The PDK used here is IHP SG13G2 with a modified .lib file: the timing, capacitance and power values were changed, while the .lef, .gds and wire RC files are unchanged. All results below are for the modified .lib, and differ from what the original PDK gives.

[config.mk]
export PLATFORM = ihp-sg13g2
export DESIGN_NAME = seq_detector_param_flat
export DESIGN_NICKNAME = d
export VERILOG_FILES = /design/src/rtl/seq_det_pkg.sv /design/src/rtl/seq_detector_param_if.sv /design/src/rtl/sat_counter.sv /design/src/rtl/seq_detector_param.sv /design/src/flat_wrapper.sv
export SDC_FILE = /design/constraint.sdc
export NUM_CORES = 1
export LEC_CHECK = 0
export BUFFER_PORTS_ARGS = -buffer_cell sg13g2_buf_2
export CAP_MARGIN = 20
export CORE_MARGIN = 20
export CORE_UTILIZATION = 45
export CTS_CLUSTER_DIAMETER = 40
export DETAILED_ROUTE_END_ITERATION = 10
export LIB_FILES = /design/modified/sg13g2_stdcell_typ_1p20V_25C.lib
export PLACE_DENSITY = 0.73
export SYNTH_ARGS = -nofsm -noshare
export SYNTH_HDL_FRONTEND = slang
export SYNTH_SLANG_ARGS = --single-unit
export TNS_END_PERCENT = 10
[constraint.sdc]
create_clock -name clk -period 0.9 [get_ports clk]
set_clock_uncertainty 0.15 [all_clocks]
set_input_delay 0.18 -clock clk [delete_from_list [all_inputs] [get_ports clk]]
set_output_delay 0.18 -clock clk [all_outputs]
set_load 0.01 [all_outputs]
[src/rtl/seq_det_pkg.sv]
// Shared types and limits for the parametrised serial sequence detector.
package seq_det_pkg;

  typedef enum logic [1:0] {
    UNARMED = 2'b00,
    FILL    = 2'b01,
    HUNT    = 2'b10
  } state_t;

  localparam int PAT_LEN_MIN = 1;
  localparam int PAT_LEN_MAX = 16;
  localparam int CNT_W_MIN   = 1;
  localparam int CNT_W_MAX   = 16;

endpackage

[src/rtl/seq_detector_param_if.sv]
// Control, serial data and match-report bundle between a stimulus source and the detector.
interface seq_detector_param_if #(
  parameter int PAT_LEN = 4,
  parameter int CNT_W   = 8
);
  logic               pat_load;
  logic [PAT_LEN-1:0] pat_in;
  logic               overlap;
  logic               inp_valid;
  logic               inp;
  logic               cnt_clr;
  logic               out;
  logic [CNT_W-1:0]   match_cnt;
  logic               armed;

  modport master (
    output pat_load, pat_in, overlap, inp_valid, inp, cnt_clr,
    input  out, match_cnt, armed
  );

  modport slave (
    input  pat_load, pat_in, overlap, inp_valid, inp, cnt_clr,
    output out, match_cnt, armed
  );
endinterface

[src/rtl/sat_counter.sv]
// Saturating up-counter; clear takes priority over increment, never wraps.
module sat_counter #(
  parameter int W = 8
) (
  input  logic         clk,
  input  logic         rst,
  input  logic         clr,
  input  logic         inc,
  output logic [W-1:0] q
);

  always_ff @(posedge clk) begin
    if (rst || clr) begin
      q <= '0;
    end else if (inc && (q != '1)) begin
      q <= q + W'(1);
    end
  end

endmodule

[src/rtl/seq_detector_param.sv]
// Serial pattern detector with run-time pattern load, optional overlap and a
// registered one-cycle match pulse; one bit per clock, no backpressure.
module seq_detector_param
  import seq_det_pkg::*;
#(
  parameter int PAT_LEN = 4,
  parameter int CNT_W   = 8
) (
  input  logic                 clk,
  input  logic                 rst,
  seq_detector_param_if.slave  bus
);

  localparam int HW = (PAT_LEN > 1) ? PAT_LEN - 1 : 1;
  localparam int FW = $clog2(PAT_LEN) + 1;
  localparam logic [FW-1:0] FILL_LAST  = FW'(PAT_LEN - 1);
  localparam state_t        LOAD_STATE = (PAT_LEN == 1) ? HUNT : FILL;

  state_t             state;
  logic [PAT_LEN-1:0] pattern;
  logic [PAT_LEN-1:0] cand;
  logic [HW-1:0]      hist;
  logic [FW-1:0]      fill_cnt;
  logic               out_q;
  logic               match;

  // Single-bit patterns have no history; the candidate is the bit itself.
  generate
    if (PAT_LEN == 1) begin : g_cand_single
      assign cand = bus.inp;
    end else begin : g_cand_shift
      assign cand = {hist[PAT_LEN-2:0], bus.inp};
    end
  endgenerate

  assign match = (state == HUNT) && bus.inp_valid && !bus.pat_load && (cand == pattern);

  always_ff @(posedge clk) begin
    if (rst) begin
      state    <= UNARMED;
      pattern  <= '0;
      hist     <= '0;
      fill_cnt <= '0;
      out_q    <= 1'b0;
    end else begin
      out_q <= match;
      if (bus.pat_load) begin
        pattern  <= bus.pat_in;
        hist     <= '0;
        fill_cnt <= '0;
        state    <= LOAD_STATE;
      end else if (bus.inp_valid) begin
        case (state)
          FILL: begin
            hist     <= cand[HW-1:0];
            fill_cnt <= fill_cnt + FW'(1);
            if ((fill_cnt + FW'(1)) == FILL_LAST) begin
              state <= HUNT;
            end
          end
          HUNT: begin
            if (match && !bus.overlap && (PAT_LEN > 1)) begin
              hist     <= '0;
              fill_cnt <= '0;
              state    <= FILL;
            end else begin
              hist <= cand[HW-1:0];
            end
          end
          default: ;
        endcase
      end
    end
  end

  assign bus.out   = out_q;
  assign bus.armed = (state != UNARMED);

  sat_counter #(.W(CNT_W)) u_match_cnt (
    .clk (clk),
    .rst (rst),
    .clr (bus.cnt_clr),
    .inc (match),
    .q   (bus.match_cnt)
  );

endmodule

[src/flat_wrapper.sv]
// flat-port wrapper written by rule: the top's interface ports become plain ports
module seq_detector_param_flat import seq_det_pkg::*;
#(
  parameter int PAT_LEN = 4,
  parameter int CNT_W   = 8
)
  (clk, rst, bus_pat_load, bus_pat_in, bus_overlap, bus_inp_valid, bus_inp, bus_cnt_clr, bus_out, bus_match_cnt, bus_armed);
  seq_detector_param_if #(.PAT_LEN(PAT_LEN), .CNT_W(CNT_W)) bus_i ();
  input  logic clk;
  input  logic rst;
  input wire logic [$bits(bus_i.pat_load)-1:0] bus_pat_load;
  input wire logic [$bits(bus_i.pat_in)-1:0] bus_pat_in;
  input wire logic [$bits(bus_i.overlap)-1:0] bus_overlap;
  input wire logic [$bits(bus_i.inp_valid)-1:0] bus_inp_valid;
  input wire logic [$bits(bus_i.inp)-1:0] bus_inp;
  input wire logic [$bits(bus_i.cnt_clr)-1:0] bus_cnt_clr;
  output wire logic [$bits(bus_i.out)-1:0] bus_out;
  output wire logic [$bits(bus_i.match_cnt)-1:0] bus_match_cnt;
  output wire logic [$bits(bus_i.armed)-1:0] bus_armed;
  assign bus_i.pat_load = bus_pat_load;
  assign bus_i.pat_in = bus_pat_in;
  assign bus_i.overlap = bus_overlap;
  assign bus_i.inp_valid = bus_inp_valid;
  assign bus_i.inp = bus_inp;
  assign bus_i.cnt_clr = bus_cnt_clr;
  assign bus_out = bus_i.out;
  assign bus_match_cnt = bus_i.match_cnt;
  assign bus_armed = bus_i.armed;
  seq_detector_param #(.PAT_LEN(PAT_LEN), .CNT_W(CNT_W)) u_core (.clk(clk), .rst(rst), .bus(bus_i));
endmodule
[ihp-sg13g2_excerpts/config.mk]
# Some lines of ihp-sg13g2/config.mk
# A value set with ?= is a default, which the design's own settings replace.
export DONT_USE_CELLS += \
sg13g2_lgcp_1 \
sg13g2_sighold \
sg13g2_slgcp_1 \
sg13g2_dfrbp_2
export MIN_ROUTING_LAYER    ?= Metal2
export MAX_ROUTING_LAYER    ?= Metal5
[ihp-sg13g2_excerpts/tech.lef]
# Some lines of ihp-sg13g2/lef/sg13g2_tech.lef
LAYER Metal2
  TYPE ROUTING ;
  DIRECTION VERTICAL ;
  PITCH 0.48 ;
  WIDTH 0.20 ;
END Metal2
LAYER Metal3
  TYPE ROUTING ;
  DIRECTION HORIZONTAL ;
  PITCH 0.42 ;
  WIDTH 0.20 ;
END Metal3
LAYER Metal4
  TYPE ROUTING ;
  DIRECTION VERTICAL ;
  PITCH 0.48 ;
  WIDTH 0.20 ;
END Metal4
LAYER Metal5
  TYPE ROUTING ;
  DIRECTION HORIZONTAL ;
  PITCH 0.42 ;
  WIDTH 0.20 ;
END Metal5
# Some lines of ihp-sg13g2/lef/sg13g2_stdcell.lef
SITE CoreSite
  CLASS CORE ;
  SIZE 0.48 BY 3.78 ;
END CoreSite
[ihp-sg13g2_excerpts/setRC.tcl]
# Some lines of ihp-sg13g2/setRC.tcl
# kohm/um and pF/um, for estimates until the routed wires are extracted.
set_layer_rc -layer Metal2 -resistance 2.53519E-03 -capacitance 1.69121E-04
set_layer_rc -layer Metal3 -resistance 1.54329E-03 -capacitance 1.82832E-04
set_layer_rc -layer Metal4 -resistance 6.31424E-04 -capacitance 1.66454E-04
set_layer_rc -layer Metal5 -resistance 6.84051E-04 -capacitance 8.57431E-05
set_wire_rc -signal -resistance 2.07259E-03 -capacitance 1.73072E-04
set_wire_rc -clock -resistance 2.48603E-03 -capacitance 1.44812E-04
[ihp-sg13g2_excerpts/modified/cells.lib]
/* modified .lib (not the original values) */
/* An excerpt, not the whole library; the values are the modified ones that the flow read. It holds,
   for a selection of cell families, the type with the most total area after synthesis. Some cells
   of the worst setup path after layout are included. Delay tables are given for some arcs of that
   path, cut to the rows and columns near its slews and loads. Of an arc's conditions, only those
   that set its delay on the path are kept. The other tables are samples, cut to their first index
   points. Other cells, attributes and tables are omitted. */
/* /design/modified/sg13g2_stdcell_typ_1p20V_25C.lib (modified) */
library (sg13g2_stdcell_typ_1p20V_25C) {
  delay_model : table_lookup;
  capacitive_load_unit (1,pf);
  leakage_power_unit : "1pW";
  time_unit : "1ns";
  voltage_unit : "1V";
  nom_voltage : 1.2;
  power_lut_template (POWER_7x7ds1) {
    variable_1 : input_transition_time;
    variable_2 : total_output_net_capacitance;
  }
  lu_table_template (TIMING_DELAY_7x7ds1) {
    variable_1 : input_net_transition;
    variable_2 : total_output_net_capacitance;
  }
  power_lut_template (passive_POWER_7x1ds1) {
    variable_1 : input_transition_time;
  }
  cell (sg13g2_a21oi_1) {
    area : 9.072;
    cell_leakage_power : 96.1607;
    pin (Y) {
      direction : "output";
      function : "!((A1*A2)+B1)";
      timing () {
        related_pin : "A1";
        timing_sense : negative_unate;
        timing_type : combinational;
        cell_rise (TIMING_DELAY_7x7ds1) {
          index_1 ("0.0186, 0.0966, 0.174");
          index_2 ("0.001, 0.0234");
          values ( \
            "0.0333062, 0.126879", \
            "0.0515799, 0.149925", \
            "0.061583, 0.169301" \
          );
        }
      }
    }
    pin (A1) {
      direction : "input";
      capacitance : 0.00253169;
    }
    pin (A2) {
      direction : "input";
      capacitance : 0.00256157;
    }
    pin (B1) {
      direction : "input";
      capacitance : 0.00241776;
    }
  }
  cell (sg13g2_and4_1) {
    area : 14.5152;
    cell_leakage_power : 147.352;
    pin (X) {
      direction : "output";
      function : "(A*B*C*D)";
      timing () {
        related_pin : "B";
        timing_sense : positive_unate;
        timing_type : combinational;
        cell_rise (TIMING_DELAY_7x7ds1) {
          index_1 ("0.0186, 0.0966");
          index_2 ("0.001, 0.0234");
          values ( \
            "0.112273, 0.185501", \
            "0.1382, 0.21168" \
          );
        }
      }
    }
    pin (A) {
      direction : "input";
      capacitance : 0.00218019;
    }
    pin (B) {
      direction : "input";
      capacitance : 0.00229613;
    }
    pin (C) {
      direction : "input";
      capacitance : 0.00229189;
    }
    pin (D) {
      direction : "input";
      capacitance : 0.00229922;
    }
  }
  cell (sg13g2_buf_2) {
    area : 9.072;
    pin (X) {
      direction : "output";
      function : "A";
      timing () {
        related_pin : "A";
        timing_sense : positive_unate;
        timing_type : combinational;
        cell_rise (TIMING_DELAY_7x7ds1) {
          index_1 ("0.0186, 0.0966");
          index_2 ("0.001, 0.0468");
          values ( \
            "0.0403692, 0.0908654", \
            "0.067326, 0.118601" \
          );
        }
      }
    }
    pin (A) {
      direction : "input";
      capacitance : 0.00267165;
    }
  }
  cell (sg13g2_buf_8) {
    area : 23.5872;
    cell_leakage_power : 477.956;
    pin (X) {
      direction : "output";
      function : "A";
    }
    pin (A) {
      direction : "input";
      capacitance : 0.0087371;
    }
  }
  cell (sg13g2_dfrbpq_1) {
    area : 48.9888;
    cell_leakage_power : 525.831;
    pin (Q) {
      direction : "output";
      function : "IQ";
      timing () {
        related_pin : "CLK";
        timing_sense : non_unate;
        timing_type : rising_edge;
        cell_rise (TIMING_DELAY_7x7ds1) {
          index_1 ("0.0186, 0.0966, 0.174");
          index_2 ("0.001, 0.0234");
          values ( \
            "0.137555, 0.194969", \
            "0.170617, 0.228538", \
            "0.193206, 0.25102" \
          );
        }
      }
    }
    pin (CLK) {
      direction : "input";
      capacitance : 0.00213265;
      internal_power () {
        rise_power (passive_POWER_7x1ds1) {
          index_1 ("0.0186, 0.0966");
          values ( \
            "0.0086165, 0.00831519" \
          );
        }
      }
    }
    pin (D) {
      direction : "input";
      capacitance : 0.00109311;
    }
    pin (RESET_B) {
      direction : "input";
      capacitance : 0.00391673;
    }
    ff (IQ,IQN) {
      clear : "RESET_B'";
      clocked_on : "CLK";
      next_state : "D";
    }
  }
  cell (sg13g2_inv_1) {
    area : 5.4432;
    cell_leakage_power : 63.6332;
    pin (Y) {
      direction : "output";
      function : "!(A)";
      timing () {
        related_pin : "A";
        timing_sense : negative_unate;
        timing_type : combinational;
        cell_rise (TIMING_DELAY_7x7ds1) {
          index_1 ("0.0186, 0.0966, 0.174");
          index_2 ("0.001, 0.0234");
          values ( \
            "0.0152179, 0.0628237", \
            "0.0294767, 0.0942605", \
            "0.0365999, 0.119162" \
          );
        }
      }
    }
    pin (A) {
      direction : "input";
      capacitance : 0.00289612;
    }
  }
  cell (sg13g2_mux2_1) {
    area : 18.144;
    cell_leakage_power : 182.291;
    pin (X) {
      direction : "output";
      function : "(!S*A0)+(S*A1)";
      timing () {
        related_pin : "S";
        timing_sense : negative_unate;
        timing_type : combinational;
        when : "(A0 * !A1)";
        cell_rise (TIMING_DELAY_7x7ds1) {
          index_1 ("0.0186, 0.0966");
          index_2 ("0.001, 0.0234");
          values ( \
            "0.127118, 0.203284", \
            "0.163749, 0.24003" \
          );
        }
      }
    }
    pin (A0) {
      direction : "input";
      capacitance : 0.00322544;
    }
    pin (A1) {
      direction : "input";
      capacitance : 0.00334615;
    }
    pin (S) {
      direction : "input";
      capacitance : 0.00585836;
    }
  }
  cell (sg13g2_nand2_1) {
    area : 7.2576;
    cell_leakage_power : 46.31;
    pin (Y) {
      direction : "output";
      function : "!(A*B)";
      internal_power () {
        related_pin : "B";
        rise_power (POWER_7x7ds1) {
          index_1 ("0.0186, 0.0966");
          index_2 ("0.001, 0.0234, 0.039");
          values ( \
            "0.00184142, 0.0019807, 0.0019574", \
            "0.00169741, 0.0018522, 0.0018571" \
          );
        }
      }
    }
    pin (A) {
      direction : "input";
      capacitance : 0.00317452;
    }
    pin (B) {
      direction : "input";
      capacitance : 0.00327593;
    }
  }
  cell (sg13g2_nand4_1) {
    area : 10.8864;
    pin (Y) {
      direction : "output";
      function : "!(A*B*C*D)";
      timing () {
        related_pin : "B";
        timing_sense : negative_unate;
        timing_type : combinational;
        cell_fall (TIMING_DELAY_7x7ds1) {
          index_1 ("0.0186, 0.0966");
          index_2 ("0.001, 0.0234, 0.039");
          values ( \
            "0.0448706, 0.156995, 0.234065", \
            "0.0611758, 0.177172, 0.25462" \
          );
        }
      }
    }
    pin (A) {
      direction : "input";
      capacitance : 0.00315813;
    }
    pin (B) {
      direction : "input";
      capacitance : 0.00331137;
    }
    pin (C) {
      direction : "input";
      capacitance : 0.00333198;
    }
    pin (D) {
      direction : "input";
      capacitance : 0.00329927;
    }
  }
  cell (sg13g2_nor2_1) {
    area : 7.2576;
    cell_leakage_power : 65.5096;
    pin (Y) {
      direction : "output";
      function : "!(A+B)";
      timing () {
        related_pin : "A";
        timing_sense : negative_unate;
        timing_type : combinational;
        cell_rise (TIMING_DELAY_7x7ds1) {
          index_1 ("0.0186, 0.0966, 0.174");
          index_2 ("0.001, 0.0234, 0.039");
          values ( \
            "0.0281051, 0.115854, 0.176006", \
            "0.0439591, 0.136707, 0.197061", \
            "0.0525736, 0.154901, 0.216025" \
          );
        }
      }
      internal_power () {
        related_pin : "B";
        rise_power (POWER_7x7ds1) {
          index_1 ("0.0186, 0.0966");
          index_2 ("0.001, 0.0234, 0.039");
          values ( \
            "0.00257644, 0.00305833, 0.00306122", \
            "0.00248022, 0.00276618, 0.00280715" \
          );
        }
      }
    }
    pin (A) {
      direction : "input";
      capacitance : 0.00349678;
    }
    pin (B) {
      direction : "input";
      capacitance : 0.00335692;
    }
  }
  cell (sg13g2_o21ai_1) {
    area : 9.072;
    cell_leakage_power : 69.652;
    pin (Y) {
      direction : "output";
      function : "!((A1+A2)*B1)";
      timing () {
        related_pin : "A1";
        timing_sense : negative_unate;
        timing_type : combinational;
        cell_rise (TIMING_DELAY_7x7ds1) {
          index_1 ("0.0186, 0.0966, 0.174");
          index_2 ("0.001, 0.0234");
          values ( \
            "0.0768677, 0.257171", \
            "0.109651, 0.294437", \
            "0.130967, 0.32633" \
          );
        }
      }
    }
    pin (A1) {
      direction : "input";
      capacitance : 0.0034727;
    }
    pin (A2) {
      direction : "input";
      capacitance : 0.00344082;
    }
    pin (B1) {
      direction : "input";
      capacitance : 0.00330592;
    }
  }
  cell (sg13g2_or2_1) {
    area : 9.072;
    cell_leakage_power : 91.916;
    pin (X) {
      direction : "output";
      function : "(A+B)";
      timing () {
        related_pin : "A";
        timing_sense : positive_unate;
        timing_type : combinational;
        cell_rise (TIMING_DELAY_7x7ds1) {
          index_1 ("0.0186, 0.0966, 0.174");
          index_2 ("0.001, 0.0234");
          values ( \
            "0.0428387, 0.0929792", \
            "0.0710831, 0.121621", \
            "0.0892977, 0.140497" \
          );
        }
      }
    }
    pin (A) {
      direction : "input";
      capacitance : 0.00212313;
    }
    pin (B) {
      direction : "input";
      capacitance : 0.00197552;
    }
  }
  cell (sg13g2_tiehi) {
    area : 7.2576;
    cell_leakage_power : 33.0977;
    pin (L_HI) {
      direction : "output";
      function : "1";
    }
  }
  cell (sg13g2_xnor2_1) {
    area : 14.5152;
    cell_leakage_power : 118.808;
    pin (Y) {
      direction : "output";
      function : "!(A^B)";
      timing () {
        related_pin : "A";
        timing_sense : positive_unate;
        timing_type : combinational;
        when : "B";
        cell_rise (TIMING_DELAY_7x7ds1) {
          index_1 ("0.0186, 0.0966, 0.174");
          index_2 ("0.001, 0.0234");
          values ( \
            "0.0649031, 0.125404", \
            "0.0924799, 0.153857", \
            "0.111343, 0.173709" \
          );
        }
      }
    }
    pin (A) {
      direction : "input";
      capacitance : 0.00449743;
    }
    pin (B) {
      direction : "input";
      capacitance : 0.00407065;
    }
  }
}
Results with the modified .lib:
-- Word-level counts from Yosys, hierarchy flattened
Index checks and enable logic that the tools add are counted.
- add/subtract/negate cells: 2
- equality and inequality tests: 9
- muxes and demuxes: 9
- reductions and logical operators: 17
- operators by type and width (kind ; count):
    3-bit case mux with 2 select lines ; 2
    8-bit by 1-bit adder with 8-bit output (second input constant) ; 1
    8-bit != test (second input constant) ; 1
    4-bit AND reduction ; 2
    3-bit 2-to-1 mux ; 2
    2-bit nonzero test ; 3
    1-bit logical AND ; 5
    4-bit == test ; 1
    2-bit 2-to-1 mux ; 2
    2-bit case mux with 2 select lines ; 1
    3-bit by 1-bit adder with 3-bit output (second input constant) ; 1
    3-bit by 2-bit == test with 1-bit output (second input constant) ; 1
    3-bit by 2-bit != test with 1-bit output (second input constant) ; 1
    3-bit != test (second input constant) ; 1
    3-bit AND reduction ; 1
    3-bit nonzero test ; 1
    2-bit by 1-bit == test with 1-bit output (second input constant) ; 1
    2-bit == test (second input constant) ; 1
    1-bit logical NOT ; 2
    1-bit 2-to-1 mux ; 2
    2-bit by 1-bit != test with 1-bit output (second input constant) ; 1
    2-bit != test (second input constant) ; 1
    2-bit AND reduction ; 1
    2-bit OR reduction ; 1
    1-bit logical OR ; 1
- bits in registers: 21

-- Longest topological paths before layout
- depth after elaboration: 9
- gate-level depth with buffers: 7
- gate-level depth less buffers: 4

-- Modules after synthesis
Synthesis repeated with hierarchy kept, for this count alone.
- cells, all modules: 137
- area, all modules: 2155.5 um^2
- modules (own cells, without submodules) (module ; times used ; cells an instance ; area each (um^2) ; sequential area each (um^2)):
    seq_detector_param ; 1 ; 89 ; 1386.2 ; 636.9
    sat_counter ; 1 ; 48 ; 769.3 ; 391.9

-- Worst setup path before layout
No wires, ideal clock.
- path kind: input -> register
- start: input port bus_pat_load
- end: register u_core.hist[0]
- library setup time: 0.108 ns
- arrival: 0.672 ns
- data required time: 0.642 ns
- setup slack: -0.030 ns
- stages: 7
- path buffers: 3
- cells stage by stage: buf_4 > inv_4 > and4_1 > buf_8 > and3_1 > buf_2 > o21ai_1
- word-level cells in the longest chain between the ends: 6
- elaborated cells on any way between the ends: 7
- classes of those cells: 2 x mux; 5 x reduce/logical
- ends and longest elaborated chain (element ; RTL line ; text):
    start: declaration ; flat_wrapper.sv:11 ; input wire logic [$bits(bus_i.pat_load)-1:0] bus_pat_load;
    1-bit logical NOT ; seq_detector_param.sv:36 ; assign match = (state == HUNT) && bus.inp_valid && !bus.pat_load && (cand == pattern);
    1-bit logical AND (2 in series) ; seq_detector_param.sv:36 ;
    1-bit logical AND ; seq_detector_param.sv:62 ; if (match && !bus.overlap && (PAT_LEN > 1)) begin
    3-bit 2-to-1 mux ; seq_detector_param.sv:62 ;
    3-bit case mux with 2 select lines ; seq_detector_param.sv:53 ; case (state)
    end signal: assignment ; seq_detector_param.sv:55 ; hist <= cand[HW-1:0];
    end signal: assignment ; seq_detector_param.sv:67 ; hist <= cand[HW-1:0];
    end: declaration ; seq_detector_param.sv:22 ; logic [HW-1:0] hist;
Several ways; a longest one is shown, not always the timed one.
A chain may end at the register's enable or synchronous reset.

-- Final worst setup path
- start: register u_core.pattern[3]
- end: register u_core.u_match_cnt.q[3]
- word-level cells in the longest chain between the ends: 3
- ends and longest elaborated chain (element ; RTL line ; text):
    start: declaration ; seq_detector_param.sv:20 ; logic [PAT_LEN-1:0] pattern;
    start signal: assignment ; seq_detector_param.sv:48 ; pattern <= bus.pat_in;
    4-bit == test ; seq_detector_param.sv:36 ;
    1-bit logical AND ; seq_detector_param.sv:36 ;
    1-bit logical AND ; sat_counter.sv:15 ; end else if (inc && (q != '1)) begin
    end signal: assignment ; sat_counter.sv:16 ; q <= q + W'(1);
    end: declaration ; sat_counter.sv:9 ; output logic [W-1:0] q
No other way between the ends.

-- Cells and area after synthesis, for the excerpt's cell types
- cells by type (cell ; count ; area of all instances (um^2)):
    dfrbpq_1 ; 21 ; 1028.8
    nand2_1 ; 15 ; 108.9
    nor2_1 ; 12 ; 87.1
    nand4_1 ; 7 ; 76.2
    and4_1 ; 4 ; 58.1
    xnor2_1 ; 4 ; 58.1
    a21oi_1 ; 6 ; 54.4
    mux2_1 ; 3 ; 54.4
    buf_8 ; 2 ; 47.2
    inv_1 ; 7 ; 38.1
    o21ai_1 ; 4 ; 36.3
    buf_2 ; 2 ; 18.1
    or2_1 ; 2 ; 18.1
    tiehi ; 1 ; 7.3
    types not in the excerpt (15) ; 43 ; 457.2
    all cells ; 133 ; 2148.2

-- Worst setup path after layout, arc by arc
Loads are pin plus wire capacitance. Wire resistance can move a delay away from a plain table lookup.
- path kind: register -> register
- launch clock arrival: 0.1328 ns
- arc by arc (cell ; timing arc ; transitions ; input wire delay (ns) ; input transition (ns) ; fanout ; output load (pF) ; cell delay (ns)):
    dfrbpq_1 ; CLK -> Q ; rise -> rise ; 0.0000 ; 0.0430 ; 2 ; 0.0084 ; 0.1669
    xnor2_1 ; A -> Y ; rise -> rise ; 0.0001 ; 0.0387 ; 1 ; 0.0032 ; 0.0781
    and4_1 ; B -> X ; rise -> rise ; 0.0000 ; 0.0518 ; 2 ; 0.0095 ; 0.1511
    buf_2 ; A -> X ; rise -> rise ; 0.0001 ; 0.0544 ; 4 ; 0.0195 ; 0.0731
    nand4_1 ; B -> Y ; rise -> fall ; 0.0002 ; 0.0363 ; 1 ; 0.0089 ; 0.0882
    mux2_1 ; S -> X ; fall -> rise ; 0.0001 ; 0.0876 ; 1 ; 0.0051 ; 0.1734
- arrival: 0.8642 ns
- data required time: 0.7789 ns
- setup slack: -0.0852 ns

Results with the modified .lib:
==> impl_metrics.env <==
export IMPL_avgSynthCellArea_um2=16.15
export IMPL_cts_tree="done"
export IMPL_fin_crit_sh=1.095
export IMPL_crit_arrival_ns=0.86
export IMPL_critical_path_class="reg2reg"
export IMPL_via_per_inst=5.115
export IMPL_r2r_slack_ns=-0.09
export IMPL_h_tree_depth=2
export IMPL_yosysSeqAreaShare=0.4789
export IMPL_clockBufferDepth=2
export IMPL_rsz0062_at_grt="yes"
export IMPL_power_leakage_nw=72.08
export IMPL_dpl_hpwl_um=3339
export IMPL_ys_ff_latch=21
export IMPL_ys_types=29
export IMPL_antenna_found_initial=0
export IMPL_synth_warnings=1
export IMPL_startpoint_type="flip-flop"
export IMPL_n_antenna_cell=0
export IMPL_grt_start_max_net_pins=9
export IMPL_timing_final_ws_setup_ns=-0.08525
export IMPL_final_antenna_net_count=0
export IMPL_dieHeight_um=109.1
export IMPL_fp_dieW_um=109.1
export IMPL_yosys_area_top_type_share=0.4789
export IMPL_synth_area_leaders="dfrbpq_1, nand2_1, nor2_1, nand3_1, nand4_1"
export IMPL_maxCapViolCount=0
export IMPL_grt_usage=0.05070
export IMPL_core_area_um2=4411
export IMPL_clk_pin_slew_ns=0.04
export IMPL_layout_drive_gt1_share=0.1659
export IMPL_status="complete, but fails checks"
export IMPL_fillers=234
export IMPL_num_tap_cells=0
export IMPL_ir_drop_mv=6.149
export IMPL_portBuffers=20
export IMPL_wl_per_cell_um=18.64
export IMPL_syn_area_um2=2148
export IMPL_fmax_mhz=1015
export IMPL_numCtsBuffers=5
export IMPL_yosysTopAreaCell="dfrbpq_1"
export IMPL_drt_first_iter_violations=37
export IMPL_cp_required_ns=0.78
export IMPL_p_total_mw=1.548
export IMPL_fin_area_um2=2814
export IMPL_hp_class="in2reg"
export IMPL_drcViolationCount=0
export IMPL_ctsHoldBuffers=0
export IMPL_slowest_delay_ns=0.17
export IMPL_syn_inst=133
export IMPL_finalWirelength_um=4045
export IMPL_cp_cell_sequence="xnor2_1, and4_1, buf_2, nand4_1, mux2_1"
export IMPL_finalSetupViolations=14
export IMPL_maxSlewViolCount=0
export IMPL_start_util=0.4870
export IMPL_rows=17
export IMPL_overflow=0
export IMPL_die_area_um2=11900
export IMPL_finalNetCount=227
export IMPL_violations="negative setup slack"
export IMPL_period_minus_slack_ns=0.9852
export IMPL_post_route_util=0.6380
export IMPL_first_pass_iters=4
export IMPL_crit_fanout=4
export IMPL_place_congestion=0.5061
export IMPL_root_buffer="buf_2"
export IMPL_syn_to_final_growth_pct=31.00
export IMPL_hold_viol=0
export IMPL_powerDensity_nw_per_um2=550.0
export IMPL_place_area_um2=2711
export IMPL_drv_fanout=0
export IMPL_grt_pass1_vias=1250
export IMPL_insertion_delay_ns=0.13
export IMPL_clock_sinks=21
export IMPL_critPathSlowestCell="dfrbpq_1"
export IMPL_end_kind="flip-flop"
export IMPL_dr_total_vias=1110
export IMPL_slew_headroom=0.9447
export IMPL_io_pin_count=21
export IMPL_grt_pass1_wl_um=6897
export IMPL_worst_pin_slew_ns=0.1387
## path summary, 6_finish.rpt
kind	startpoint	end	cells after the start
setup / recovery	u_core.pattern[3]	u_core.u_match_cnt.q[3]	5
hold / removal	bus_pat_in[1]	u_core.pattern[1]	3
setup reg to reg	u_core.pattern[3]	u_core.u_match_cnt.q[3]	5
hold reg to reg	u_core.pattern[1]	u_core.pattern[1]	3
## Yosys cell counts
cell	count
inv_4	1
inv_1	7
mux2_1	3
or2_1	2
buf_2	2
nand3_1	9
o21ai_1	4
a221oi_1	3
nand3b_1	1
nor2_1	12
buf_1	2
nand4_1	7
a22oi_1	1
dfrbpq_1	21
a21oi_1	6
tiehi	1
nor3_1	5
xnor2_1	4
and2_1	4
nor4_1	4
nand2_1	15
a21o_1	1
and3_1	4
and4_1	4
buf_4	1
xor2_1	3
nor2b_1	3
nand2b_1	1
buf_8	2
## cell families after synthesis
group	Yosys count	synth area share
and+or+nand+nor	71	0.3049
AOI/OAI and AO/OA	15	0.07346
DFF	21	0.4789
xor gates and xnor gates	7	0.04730
other	1	0.003378
muxes	3	0.02534
buffers and inverters	15	0.06672
## routing by layer
metal | global-route usage | vias up | routed length (um)
Metal5 | 0 | - | 0
Metal4 | 0.002400 | 0 | 63
Metal3 | 0.07971 | 14 | 1712
Metal2 | 0.1268 | 469 | 2269
Metal1 | - | 627 | -
## final cells by class
| class | count | area [um^2] | area share |
|---|---|---|---|
| Sequential cell | 21 | 1031 | 0.3662 |
| Multi-Input combinational cell | 96 | 979.8 | 0.3482 |
| Timing Repair Buffer | 63 | 535.2 | 0.1902 |
| Tie cell | 21 | 152.4 | 0.05416 |
| Clock buffer | 8 | 67.13 | 0.02386 |
| Inverter | 8 | 48.99 | 0.01741 |
## where the power goes
| part | switching [mW] | internal (mW) |
|---|---|---|
| Combinational | 0.0759 | 0.0761 |
| Sequential | 0.00549 | 0.995 |
| Clock | 0.180 | 0.215 |
## critical path: cells and delay by family, from the launching register on
family / cells / cell delay, ns
and+or+nand+nor: 2 / 0.24
DFF: 1 / 0.17
muxes: 1 / 0.17
xor gates and xnor gates: 1 / 0.08
buffers and inverters: 1 / 0.07
## cells in the final DEF, fill, tap and decap left out, types with 2 or more instances in the layout
| master | instances |
|---|---|
| xor2_1 | 3 |
| nor4_1 | 4 |
| buf_2 | 30 |
| tiehi | 21 |
| mux2_1 | 3 |
| buf_1 | 39 |
| and4_1 | 4 |
| or2_1 | 2 |
| a21oi_1 | 6 |
| nand4_1 | 7 |
| buf_8 | 2 |
| nor3_1 | 4 |
| o21ai_1 | 4 |
| inv_1 | 7 |
| and2_1 | 4 |
| nand3_1 | 9 |
| nor2_1 | 12 |
| xnor2_1 | 4 |
| dfrbpq_1 | 20 |
| a221oi_1 | 3 |
| nand2_1 | 15 |
| and3_1 | 4 |
| nor2b_1 | 2 |
## metrics by stage
stage               worst slack [ns]  hold WS [ns]  TNS [ns]  instances
finish                      -0.08525       0.01137   -0.5573        217
global route                 -0.1691      0.001140    -1.437        217
CTS                         -0.09345      0.005248   -0.5390        216
detailed placement           -0.1087        0.1249   -0.7407        206
global placement            -0.08703        0.1164   -0.5334        206
floorplan                   -0.01364       0.07524  -0.09855        153
## flip-flops by register name, summed over array words and instances (netlist names)
| register | count |
|---|---|
| u_core.bus.out | 1 |
| u_core.fill_cnt | 3 |
| u_core.hist | 3 |
| u_core.pattern | 4 |
| u_core.state | 2 |
| u_core.u_match_cnt.q | 8 |
## what timing repair did
action	4_1_cts	5_1_grt
pin swaps	8	3
gates resized for setup	2	2
setup endpoints to repair	15	16
setup buffers	2	1
(Power assumes the default switching activity.)
